===== config.mk =====
export PLATFORM = ihp-sg13g2
export DESIGN_NAME = fas_serial_ctrl
export DESIGN_NICKNAME = d
export VERILOG_FILES = /design/src/rtl/fas_serial_pkg.sv /design/src/rtl/fas.sv /design/src/rtl/fas_serial_ctrl.sv
export SDC_FILE = /design/constraint.sdc
export NUM_CORES = 1
export LEC_CHECK = 0
export ABC_AREA = 1
export BUFFER_PORTS_ARGS = -buffer_cell sg13g2_buf_2
export CAP_MARGIN = 10
export CORE_ASPECT_RATIO = 1.2
export CORE_MARGIN = 20
export CORE_UTILIZATION = 40
export DETAILED_ROUTE_END_ITERATION = 8
export PLACE_DENSITY = 0.68
export SLEW_MARGIN = 10
export SYNTH_ARGS = -nofsm -noshare
export SYNTH_HDL_FRONTEND = slang
export SYNTH_SLANG_ARGS = --single-unit

===== constraint.sdc =====
create_clock -name clk -period 0.9 [get_ports clk]
set_input_delay 0.09 -clock clk [delete_from_list [all_inputs] [get_ports clk]]
set_output_delay 0.09 -clock clk [all_outputs]
set_load 0.02 [all_outputs]

===== src/rtl/fas_serial_pkg.sv =====
// Shared types and constants for the bit-serial add/subtract sequencer.
// Optional overflow flag is enabled with FAS_SERIAL_OVF_EN.
package fas_serial_pkg;

  typedef enum logic [1:0] {
    IDLE,
    RUN,
    DONE
  } fas_serial_state_t;

  localparam logic OP_SUB = 1'b0;
  localparam logic OP_ADD = 1'b1;

endpackage


===== src/rtl/fas.sv =====
// Single-bit full adder/subtractor cell.
// a_ns=1 adds a+b+cin, a_ns=0 subtracts a-b-cin (cout is the borrow).
module fas
  import fas_serial_pkg::*;
(
  input  logic a,
  input  logic b,
  input  logic cin,
  input  logic a_ns,
  output logic s,
  output logic cout
);

  logic co_add;
  logic co_sub;

  assign s      = a ^ b ^ cin;
  assign co_add = (a & b) | (cin & (a ^ b));
  assign co_sub = (~a & b) | (cin & ~(a ^ b));
  assign cout   = (a_ns == OP_ADD) ? co_add : co_sub;

endmodule


===== src/rtl/fas_serial_ctrl.sv =====
// Bit-serial add/subtract sequencer stepping operands LSB-first through one fas cell.
// Define FAS_SERIAL_OVF_EN to add the registered signed-overflow output ovf.
module fas_serial_ctrl
  import fas_serial_pkg::*;
#(
  parameter int WIDTH = 8
) (
  input  logic             clk,
  input  logic             rst_n,
  input  logic             start,
  input  logic             op_add,
  input  logic [WIDTH-1:0] opa,
  input  logic [WIDTH-1:0] opb,
  output logic             busy,
  output logic             done,
  output logic [WIDTH-1:0] result,
  output logic             carry
`ifdef FAS_SERIAL_OVF_EN
  ,
  output logic             ovf
`endif
);

  localparam int CW = (WIDTH > 1) ? $clog2(WIDTH) : 1;
  localparam logic [CW-1:0] LAST = CW'(WIDTH - 1);

  fas_serial_state_t state;

  logic [CW-1:0]    cnt;
  logic [WIDTH-1:0] opa_sh;
  logic [WIDTH-1:0] opb_sh;
  logic [WIDTH-1:0] res_sh;
  logic             op_q;
  logic             cy_q;
  logic             fas_s;
  logic             fas_co;

  fas u_fas (
    .a    (opa_sh[0]),
    .b    (opb_sh[0]),
    .cin  (cy_q),
    .a_ns (op_q),
    .s    (fas_s),
    .cout (fas_co)
  );

  always_ff @(posedge clk or negedge rst_n) begin
    if (!rst_n) begin
      state  <= IDLE;
      cnt    <= '0;
      opa_sh <= '0;
      opb_sh <= '0;
      res_sh <= '0;
      op_q   <= OP_ADD;
      cy_q   <= 1'b0;
      busy   <= 1'b0;
      done   <= 1'b0;
      result <= '0;
      carry  <= 1'b0;
`ifdef FAS_SERIAL_OVF_EN
      ovf    <= 1'b0;
`endif
    end else begin
      done <= 1'b0;
      unique case (state)
        IDLE: begin
          if (start) begin
            opa_sh <= opa;
            opb_sh <= opb;
            op_q   <= op_add;
            cy_q   <= 1'b0;
            cnt    <= '0;
            busy   <= 1'b1;
            state  <= RUN;
          end
        end
        RUN: begin
          opa_sh <= opa_sh >> 1;
          opb_sh <= opb_sh >> 1;
          res_sh <= {fas_s, res_sh[WIDTH-1:1]};
          cy_q   <= fas_co;
          cnt    <= cnt + CW'(1);
          if (cnt == LAST) begin
            // Outputs only move on the final bit so they stay stable otherwise.
            result <= {fas_s, res_sh[WIDTH-1:1]};
            carry  <= fas_co;
`ifdef FAS_SERIAL_OVF_EN
            ovf    <= cy_q ^ fas_co;
`endif
            done   <= 1'b1;
            state  <= DONE;
          end
        end
        DONE: begin
          busy  <= 1'b0;
          state <= IDLE;
        end
        default: begin
          busy  <= 1'b0;
          state <= IDLE;
        end
      endcase
    end
  end

endmodule

==> results of run 1 <==
==> flip-flops by register name, indices dropped and copies added (netlist names) <==
signal	flops
carry	1
cnt	3
state	2
cy_q	1
op_q	1
busy	1
opb_sh	8
done	1
res_sh	7
result	8
opa_sh	8
==> how the worst min path moves through the flow <==
stage | to | startpoint | slack, ns
3_3_place_gp | op_q$_DFFE_PN1P_ | op_add | 0.23
4_1_cts | opa_sh[7]$_DFFE_PN0P_ | opa[7] | 0.02
6_report | opa_sh[7]$_DFFE_PN0P_ | opa[7] | 0.03
2_1_floorplan | op_q$_DFFE_PN1P_ | op_add | 0.16
5_1_grt | opb_sh[7]$_DFFE_PN0P_ | opb[7] | 0.02
3_5_place_dp | op_q$_DFFE_PN1P_ | op_add | 0.24
==> per-stage QoR <==
stage,setup TNS (ns),hold slack (ns)
6_report,0,0.02877
5_1_grt,-0.02228,0.02362
4_1_cts,0,0.02246
3_5_place_dp,-0.02326,0.2360
3_3_place_gp,0,0.2339
2_1_floorplan,0,0.1622
==> routing by layer <==
| layer | share of wire | track usage | up-vias |
|---|---|---|---|
| Metal1 | - | - | 777 |
| Metal2 | 0.60 | 0.1232 | 584 |
| Metal4 | 0.010 | 0 | 0 |
| Metal3 | 0.39 | 0.06915 | 10 |
| Metal5 | 0 | 0 | - |
==> final cells by class <==
class,instances,area share
clock inverter,7,0.009818
timing repair buffer,56,0.1389
clock buffer,9,0.03366
multi-input combinational,125,0.2698
inverter,20,0.02992
sequential,41,0.5180
==> critical path, stage by stage, from the launching register on <==
cell	delay (ns)
dfrbpq_1	0.18
inv_2	0.05
nand2_2	0.10
inv_4	0.07
nand2_2	0.10
buf_2	0.12
o21ai_1	0.10
==> kinds of logic (layout without fill, tap and decap cells) <==
kind of cell / count (synthesis) / count (layout) / share of synthesized area
XOR/XNOR: 2 / 2 / 0.008984
buffers and inverters: 28 / 92 / 0.05671
AND/OR/NAND/NOR: 73 / 73 / 0.1713
flip-flops: 41 / 41 / 0.6216
AO/OA/AOI/OAI: 50 / 50 / 0.1415
==> Yosys cell counts <==
cell	instances
inv_1	18
nand2_1	47
nand2_2	3
a21oi_1	18
buf_1	4
nor2_2	2
o21ai_1	31
buf_4	1
inv_2	2
buf_2	3
a21o_1	1
dfrbpq_1	41
nor2_1	18
nand3_1	3
xnor2_1	2
==> timing repair <==
| item | 4_1_cts | 5_1_grt |
|---|---|---|
| hold endpoints to repair | 1 | 0 |
| hold buffers | 1 | 0 |
| resized for setup | 2 | 9 |
| endpoints found under the setup margin | 5 | 28 |
| gates cloned | 0 | 0 |
| pin swaps | 0 | 0 |
| setup buffers | 0 | 2 |
==> power breakdown <==
| group | total [uW] | switching, uW | internal [uW] |
|---|---|---|---|
| logic | 1770 | 1070 | 702 |
| registers | 3890 | 282 | 3610 |
| clock network | 801 | 410 | 390 |
| total | 6460 | 1760 | 4700 |
==> results.sh, run 1 <==
export IMPL_outcome="finished, final reports clean"
export IMPL_first_iter_violations=65
export IMPL_synthCells=194
export IMPL_cts_buffers=9
export IMPL_min_period_ns=0.8342
export IMPL_rr_worst_depth=6
export IMPL_drv_fanout=0
export IMPL_slew_violations=0
export IMPL_antenna_found_initial=0
export IMPL_area_growth_syn_to_layout_pct=20.10
export IMPL_die_x_um=122.1
export IMPL_irDropWorstVdd_v=0.008294
export IMPL_dp_slack_ns=-0.02326
export IMPL_clkTransAtPathRegs_ns=0.04
export IMPL_drtAntennaViolNets=0
export IMPL_worstHoldPathCells=3
export IMPL_cts_tree="built"
export IMPL_power_density_mw_per_mm2=1665
export IMPL_fmax_mhz=1199
export IMPL_drc=0
export IMPL_crit_start="state[1]$_DFFE_PN0P_"
export IMPL_final_setup_viol_count=0
export IMPL_ff_latch_area_mm2=0.002010
export IMPL_fin_area_mm2=0.003881
export IMPL_drt_metal2_wl_mm=3.256
export IMPL_dp_cells=240
export IMPL_gp_congestion=0.4775
export IMPL_crit_type="register to register"
export IMPL_min_period_over_period=0.9269
export IMPL_arrival_ns=0.92
export IMPL_postLayoutSetupSlackWorst_ns=0.06583
export IMPL_r2r_start="state[1]$_DFFE_PN0P_"
export IMPL_max_cap_violations=0
export IMPL_syn_nets=214
export IMPL_rsz0062_at_grt="true"
export IMPL_io_buffers=30
export IMPL_yosysTopAreaCellShare=0.6216
export IMPL_ys_top_cells_by_area="dfrbpq_1 (62%), nand2_1 (11%), o21ai_1 (8.7%), a21oi_1 (5.1%), nor2_1 (4.0%)"
export IMPL_fillers=454
export IMPL_grt_ovfl_total=0
export IMPL_min_path_type="input port to register"
export IMPL_critPathCapture="result[6]$_DFFE_PN0P_"
export IMPL_postLayoutCoreUtil=0.5033
export IMPL_multi_input_area_mm2=0.001047
export IMPL_viasPerCell=5.314
export IMPL_avgRoutedWirePerCell_um=21.17
export IMPL_finalHoldViolCount=0
export IMPL_reg2reg_to="result[6]$_DFFE_PN0P_"
export IMPL_final_cells=258
export IMPL_initial_core_util=0.4191
export IMPL_yosys_warnings=1
export IMPL_critPathMaxFanout=8
export IMPL_yosysTopAreaCell="dfrbpq_1"
export IMPL_ys_ff_latch=41
export IMPL_syn_area_per_cell_um2=16.66
export IMPL_wl_metal3_mm=2.149
export IMPL_grt_start_max_net_pins=9
export IMPL_worstMarginPinSlew_ns=0.1897
export IMPL_dpl_cell_area_mm2=0.003660
export IMPL_ios=31
export IMPL_htreeDepth=3
export IMPL_dr_pass1_iters=4
export IMPL_max_slew_margin=0.9244
export IMPL_rrSetupSlack_ns=0.07
export IMPL_ys_types=15
export IMPL_cts_root_buf="buf_4"
export IMPL_ys_seq_area_frac=0.6216
export IMPL_grtUsageTotal=0.04684
export IMPL_dp_hpwl_mm=4.187
export IMPL_final_nets=273
export IMPL_vias=1371
export IMPL_layout_common_cells="nand2_1 (45), dfrbpq_1 (40), buf_2 (38)"
export IMPL_die_area_mm2=0.01690
export IMPL_p_leak_uw=0.2579
export IMPL_clockBufferDepth=2
export IMPL_grt_pass1_vias=1460
export IMPL_core_area_mm2=0.007711
export IMPL_die_y_um=138.5
export IMPL_startpoint_type="register"
export IMPL_routed_wirelength_mm=5.462
export IMPL_cts_sinks=41
export IMPL_required_ns=0.99
export IMPL_drive_above_1_share=0.2403
export IMPL_final_common_cell="nand2_1"
export IMPL_synth_area_mm2=0.003231
export IMPL_metal4WireLength_um=55
export IMPL_antenna_cells=0
export IMPL_insertion_delay_ns=0.22
export IMPL_clock_skew_final_ns=0.004203
export IMPL_critPathCaptureType="register"
export IMPL_num_rows=25
export IMPL_p_total_uw=6460
export IMPL_grt_first_pass_wirelength_mm=8.712
export IMPL_tapCellCount=0
No activity file was read; power rests on OpenSTA's default activity.
==> run 2, diff against run 1 <==
--- a/config.mk
+++ b/config.mk
@@ -5,9 +5,8 @@
 export SDC_FILE = /design/constraint.sdc
 export NUM_CORES = 1
 export LEC_CHECK = 0
-export ABC_AREA = 1
 export BUFFER_PORTS_ARGS = -buffer_cell sg13g2_buf_2
-export CAP_MARGIN = 10
+export CAP_MARGIN = 40
 export CORE_ASPECT_RATIO = 1.2
 export CORE_MARGIN = 20
 export CORE_UTILIZATION = 40
==> constraint.sdc (replaced) <==
create_clock -name clk -period 1 [get_ports clk]
set_input_delay 0.1 -clock clk [delete_from_list [all_inputs] [get_ports clk]]
set_output_delay 0.1 -clock clk [all_outputs]
set_load 0.02 [all_outputs]
==> results.sh, run 2 <==
export IMPL_outcome="finished, final reports clean"
export IMPL_required_ns=1.11
export IMPL_slew_violations=0
export IMPL_path_cells="nor2_2 > or2_1 > buf_4 > mux2_1"
export IMPL_cts_root_buf="buf_4"
export IMPL_slowest_delay_ns=0.23
export IMPL_min_path_type="input port to register"
export IMPL_irDropWorstVdd_v=0.01419
export IMPL_synthFlopType="dfrbpq_1"
export IMPL_grt_first_pass_wirelength_mm=8.762
export IMPL_fmax_mhz=1065
export IMPL_postLayoutSetupSlackWorst_ns=0.06133
export IMPL_viasPerCell=5.872
export IMPL_synth_area_mm2=0.003353
export IMPL_min_from="op_add"
export IMPL_metal4WireLength_um=72
export IMPL_clock_skew_final_ns=0.005518
export IMPL_fin_area_mm2=0.003863
export IMPL_worst_path_buf_inv=1
export IMPL_grt_ovfl_total=0
export IMPL_drc=0
export IMPL_crit_start="state[0]$_DFFE_PN0P_"
export IMPL_antenna_found_initial=0
export IMPL_ys_ff_latch=41
export IMPL_dp_hpwl_mm=4.204
export IMPL_grt_pass1_vias=1316
export IMPL_wl_metal3_mm=2.464
export IMPL_layout_common_cells="mux2_1 (45), dfrbpq_1 (41), buf_2 (31)"
export IMPL_yosys_warnings=1
export IMPL_cts_buffers=9
export IMPL_ys_top_cells_by_area="dfrbpq_1 (60%), mux2_1 (24%), o21ai_1 (3.0%), buf_8 (2.8%), nor2b_1 (1.1%)"
export IMPL_clkTransAtPathRegs_ns=0.05
export IMPL_antenna_cells=0
export IMPL_cpMaxStageDelayCell="dfrbpq_1"
export IMPL_rrSetupSlack_ns=0.06
export IMPL_die_y_um=140.3
export IMPL_max_cap_violations=0
export IMPL_crit_type="register to register"
export IMPL_num_rows=25
export IMPL_first_iter_violations=70
export IMPL_clockBufferDepth=2
export IMPL_gp_congestion=0.5100
export IMPL_power_density_mw_per_mm2=1590
export IMPL_rsz0062_at_grt="false"
export IMPL_cp_top_family="simple AND/OR/NAND/NOR gates"
export IMPL_final_setup_viol_count=0
export IMPL_p_total_uw=6142
export IMPL_final_nets=211
export IMPL_die_area_mm2=0.01734
export IMPL_p_leak_uw=0.2696
export IMPL_syn_nets=156
export IMPL_finalHoldViolCount=0
export IMPL_ys_types=21
export IMPL_dpl_cell_area_mm2=0.003661
export IMPL_htreeDepth=3
export IMPL_yosys_top_cells_count="mux2_1 (45), dfrbpq_1 (41), o21ai_1 (11)"
export IMPL_top_regs="opa_sh x8, opb_sh x8, result x8"
export IMPL_dp_slack_ns=0.04077
export IMPL_drv_fanout=0
export IMPL_synth_most_common_cell="mux2_1"
export IMPL_worstMarginPinSlew_ns=0.2385
export IMPL_tapCellCount=0
export IMPL_syn_area_per_cell_um2=24.65
export IMPL_ios=31
export IMPL_startpoint_type="register"
export IMPL_postLayoutCoreUtil=0.4923
export IMPL_insertion_delay_ns=0.23
export IMPL_io_buffers=30
export IMPL_ys_seq_area_frac=0.5990
export IMPL_area_growth_syn_to_layout_pct=15.21
export IMPL_critPathMaxFanout=8
export IMPL_core_area_mm2=0.007847
export IMPL_initial_core_util=0.4273
export IMPL_min_period_over_period=0.9387
export IMPL_arrival_ns=1.05
export IMPL_drt_metal2_wl_mm=2.938
export IMPL_ctsHoldBuffers=0
export IMPL_fillers=456
export IMPL_setup_tns_ns=0
export IMPL_routed_wirelength_mm=5.475
export IMPL_r2r_start="state[0]$_DFFE_PN0P_"
export IMPL_max_slew_margin=0.9049
export IMPL_cts_tree="built"
export IMPL_min_period_ns=0.9387
export IMPL_drtAntennaViolNets=0
export IMPL_avgRoutedWirePerCell_um=27.93
export IMPL_synthCells=136
export IMPL_dr_pass1_iters=4
export IMPL_grtUsageTotal=0.04709
export IMPL_critPathCaptureType="register"
export IMPL_yosysTopAreaCell="dfrbpq_1"
export IMPL_die_x_um=123.6
export IMPL_vias=1151
export IMPL_grt_start_max_net_pins=9
export IMPL_final_common_cell="mux2_1"
export IMPL_cts_sinks=41
export IMPL_drive_above_1_share=0.2398
export IMPL_yosysTopAreaCellShare=0.5990
[run 2: cell count changes after synthesis, sizes merged, moves of 15 or more]
cell   change
a21oi     -15
o21ai     -20
nand2     -47
inv       -15
nor2      -16
mux2      +45
[run 2: report_power, final]
group | switching, uW | internal [uW]
Clock | 376 | 351
Combinational | 741 | 1120
Sequential | 300 | 3260
Total | 1420 | 4720
[run 2: what timing repair did]
action	in CTS	in global routing
setup buffers	0	2
setup endpoints to repair	0	10
gates resized for setup	0	2
endpoints found under the hold margin	0	0
[run 2: tightest hold or removal path, stage by stage]
cell     delay [ns]
buf_2          0.05
nand3_1        0.06
nor2b_1        0.07
[run 2: layout make-up]
type | count | area, um2 | area share
clock buffer | 9 | 130.6 | 0.03382
inverter | 5 | 39.92 | 0.01033
multi-input combinational | 84 | 1188 | 0.3077
timing repair buffer | 50 | 457.2 | 0.1184
sequential | 41 | 2009 | 0.5200
clock inverter | 7 | 38.10 | 0.009864
[run 2: metal layers]
layer	vias up	part of all wire	global-route usage
Metal5	-	0	0
Metal4	0	0.013	0.001098
Metal3	12	0.45	0.07262
Metal2	515	0.54	0.1210
Metal1	624	-	-
[run 2: final timing paths]
kind	to	depth (start not counted)
max reg2reg	opb_sh[6]$_DFFE_PN0P_	4
max in group asynchronous	result[5]$_DFFE_PN0P_	2
min in group asynchronous	opa_sh[5]$_DFFE_PN0P_	1
min reg2reg	busy$_DFFE_PN0P_	2
min	op_q$_DFFE_PN1P_	3
max	opb_sh[6]$_DFFE_PN0P_	4
[run 2: cells by family after synthesis]
family,count (synthesis),share of synthesized area
mux,45,0.2435
compound gates,16,0.04435
xor+xnor,3,0.01299
flops,41,0.5990
buf+inv,11,0.04654
simple gates,20,0.05357
[run 2: through the flow]
stage	hold WS [ns]	std cells
floorplan	0.1970	136
global placement	0.2735	178
detailed placement	0.2802	178
CTS	0.06998	194
global route	0.05418	196
finish	0.08563	196
==> run 3, diff against run 2 <==
==> constraint.sdc (replaced) <==
create_clock -name clk -period 1 [get_ports clk]
set_input_delay 0.15 -clock clk [delete_from_list [all_inputs] [get_ports clk]]
set_output_delay 0.15 -clock clk [all_outputs]
set_load 0.02 [all_outputs]
==> results.sh, run 3 (synthesis gave the netlist of run 2 again) <==
export IMPL_outcome="finished, final reports clean"
export IMPL_cts_setup_buffers=0
export IMPL_insertion_delay_ns=0.23
export IMPL_drv_fanout=0
export IMPL_antenna_cells=0
export IMPL_final_nets=210
export IMPL_ios=31
export IMPL_grt_ovfl_total=0
export IMPL_grtUsageTotal=0.04545
export IMPL_worstMarginPinSlew_ns=0.2217
export IMPL_die_y_um=140.3
export IMPL_io_buffers=30
export IMPL_die_area_mm2=0.01734
export IMPL_dp_hpwl_mm=4.153
export IMPL_cts_tree="built"
export IMPL_die_x_um=123.6
export IMPL_drtAntennaViolNets=0
export IMPL_max_cap_violations=0
export IMPL_finalHoldViolCount=0
export IMPL_tapCellCount=0
export IMPL_dr_pass1_iters=4
export IMPL_grt_pass1_vias=1323
export IMPL_grt_start_max_net_pins=9
export IMPL_power_density_mw_per_mm2=1586
export IMPL_rr_worst_depth=4
export IMPL_startpoint_type="register"
export IMPL_vias=1178
export IMPL_clockBufferDepth=2
export IMPL_initial_core_util=0.4273
export IMPL_gp_congestion=0.5087
export IMPL_layout_common_cells="mux2_1 (45), dfrbpq_1 (41), buf_2 (34)"
export IMPL_rsz0062_at_grt="true"
export IMPL_num_rows=25
export IMPL_critPathCaptureType="register"
export IMPL_min_period_over_period=0.9479
export IMPL_p_total_uw=6114
export IMPL_cts_sinks=41
export IMPL_top_regs="opa_sh x8, opb_sh x8, result x8"
export IMPL_dpl_cell_area_mm2=0.003680
export IMPL_clock_skew_final_ns=0.004071
export IMPL_fin_area_mm2=0.003854
export IMPL_critPathMaxFanout=7
export IMPL_htreeDepth=3
export IMPL_final_common_cell="mux2_1"
export IMPL_slew_violations=0
export IMPL_cts_buffers=9
export IMPL_final_setup_viol_count=0
export IMPL_avgRoutedWirePerCell_um=27.08
export IMPL_p_leak_uw=0.2706
export IMPL_drive_above_1_share=0.2513
export IMPL_core_area_mm2=0.007847
export IMPL_dp_slack_ns=0.04444
export IMPL_routed_wirelength_mm=5.281
export IMPL_cts_root_buf="buf_4"
export IMPL_crit_type="register to register"
export IMPL_fillers=451
export IMPL_area_growth_syn_to_layout_pct=14.94
export IMPL_clkTransAtPathRegs_ns=0.04
export IMPL_arrival_ns=1.06
export IMPL_drc=0
export IMPL_max_slew_margin=0.9116
export IMPL_required_ns=1.12
export IMPL_fmax_mhz=1055
export IMPL_setup_tns_ns=0
export IMPL_postLayoutSetupSlackWorst_ns=0.05210
export IMPL_min_period_ns=0.9479
export IMPL_irDropWorstVdd_v=0.01147
export IMPL_first_iter_violations=71
export IMPL_grt_first_pass_wirelength_mm=8.517
export IMPL_viasPerCell=6.041
export IMPL_min_path_type="input port to async pin"
export IMPL_antenna_found_initial=0
run 3: cell types whose count changed in the layout (fill, tap and decap cells not counted), sizes merged:
cell | previous run | this run
buf | 59 | 58
run 3: final cells by class:
cell class	count	area, um2	share of cell area
clock buffers	9	130.6	0.03390
multi-input cells	84	1188	0.3084
clock inverters	7	38.10	0.009887
flip-flops and latches	41	2009	0.5212
inverters	5	39.92	0.01036
repair buffers	49	448.2	0.1163
run 3: where the power goes:
group,internal [uW],switching [uW]
combinational,1090,740
clock,351,377
sequential,3260,299
total,4700,1420
run 3: per-stage QoR:
step           instances  utilization  hold slack [ns]
6_report             195       0.4911           0.1248
5_1_grt              195       0.4911           0.1090
4_1_cts              195       0.4904           0.1222
3_5_place_dp         179       0.4689           0.3006
3_3_place_gp         179       0.4689           0.2732
2_1_floorplan        136            -           0.2470
run 3: worst max-delay path, stage by stage (launching register included):
cell and delay, ns:
dfrbpq_1 0.19, buf_1 0.14, or2_1 0.16, buf_2 0.16
mux2_1 0.18
run 3: final timing paths:
| check | slack (ns) | endpoint | start |
|---|---|---|---|
| worst max-delay path | 0.05 | opa_sh[6]$_DFFE_PN0P_ | state[1]$_DFFE_PN0P_ |
| worst min-delay path | 0.12 | opa_sh[4]$_DFFE_PN0P_ | rst_n |
| worst max register to register | 0.05 | opa_sh[6]$_DFFE_PN0P_ | state[1]$_DFFE_PN0P_ |
| worst min register to register | 0.31 | op_q$_DFFE_PN1P_ | op_q$_DFFE_PN1P_ |
| max in group asynchronous | 0.56 | result[5]$_DFFE_PN0P_ | rst_n |
| min in group clk | 0.13 | op_q$_DFFE_PN1P_ | op_add |
run 3: repair_timing:
action / CTS / global route
hold buffers: 0 / 0
endpoints found under the setup margin: 0 / 1
resized for setup: 0 / 1
run 3: per-layer routing:
metal,share of wire,global-route usage,wire (um)
Metal2,0.53,0.1136,2779
Metal3,0.47,0.07323,2485
Metal4,0.0030,0,16
Metal5,0,0,0
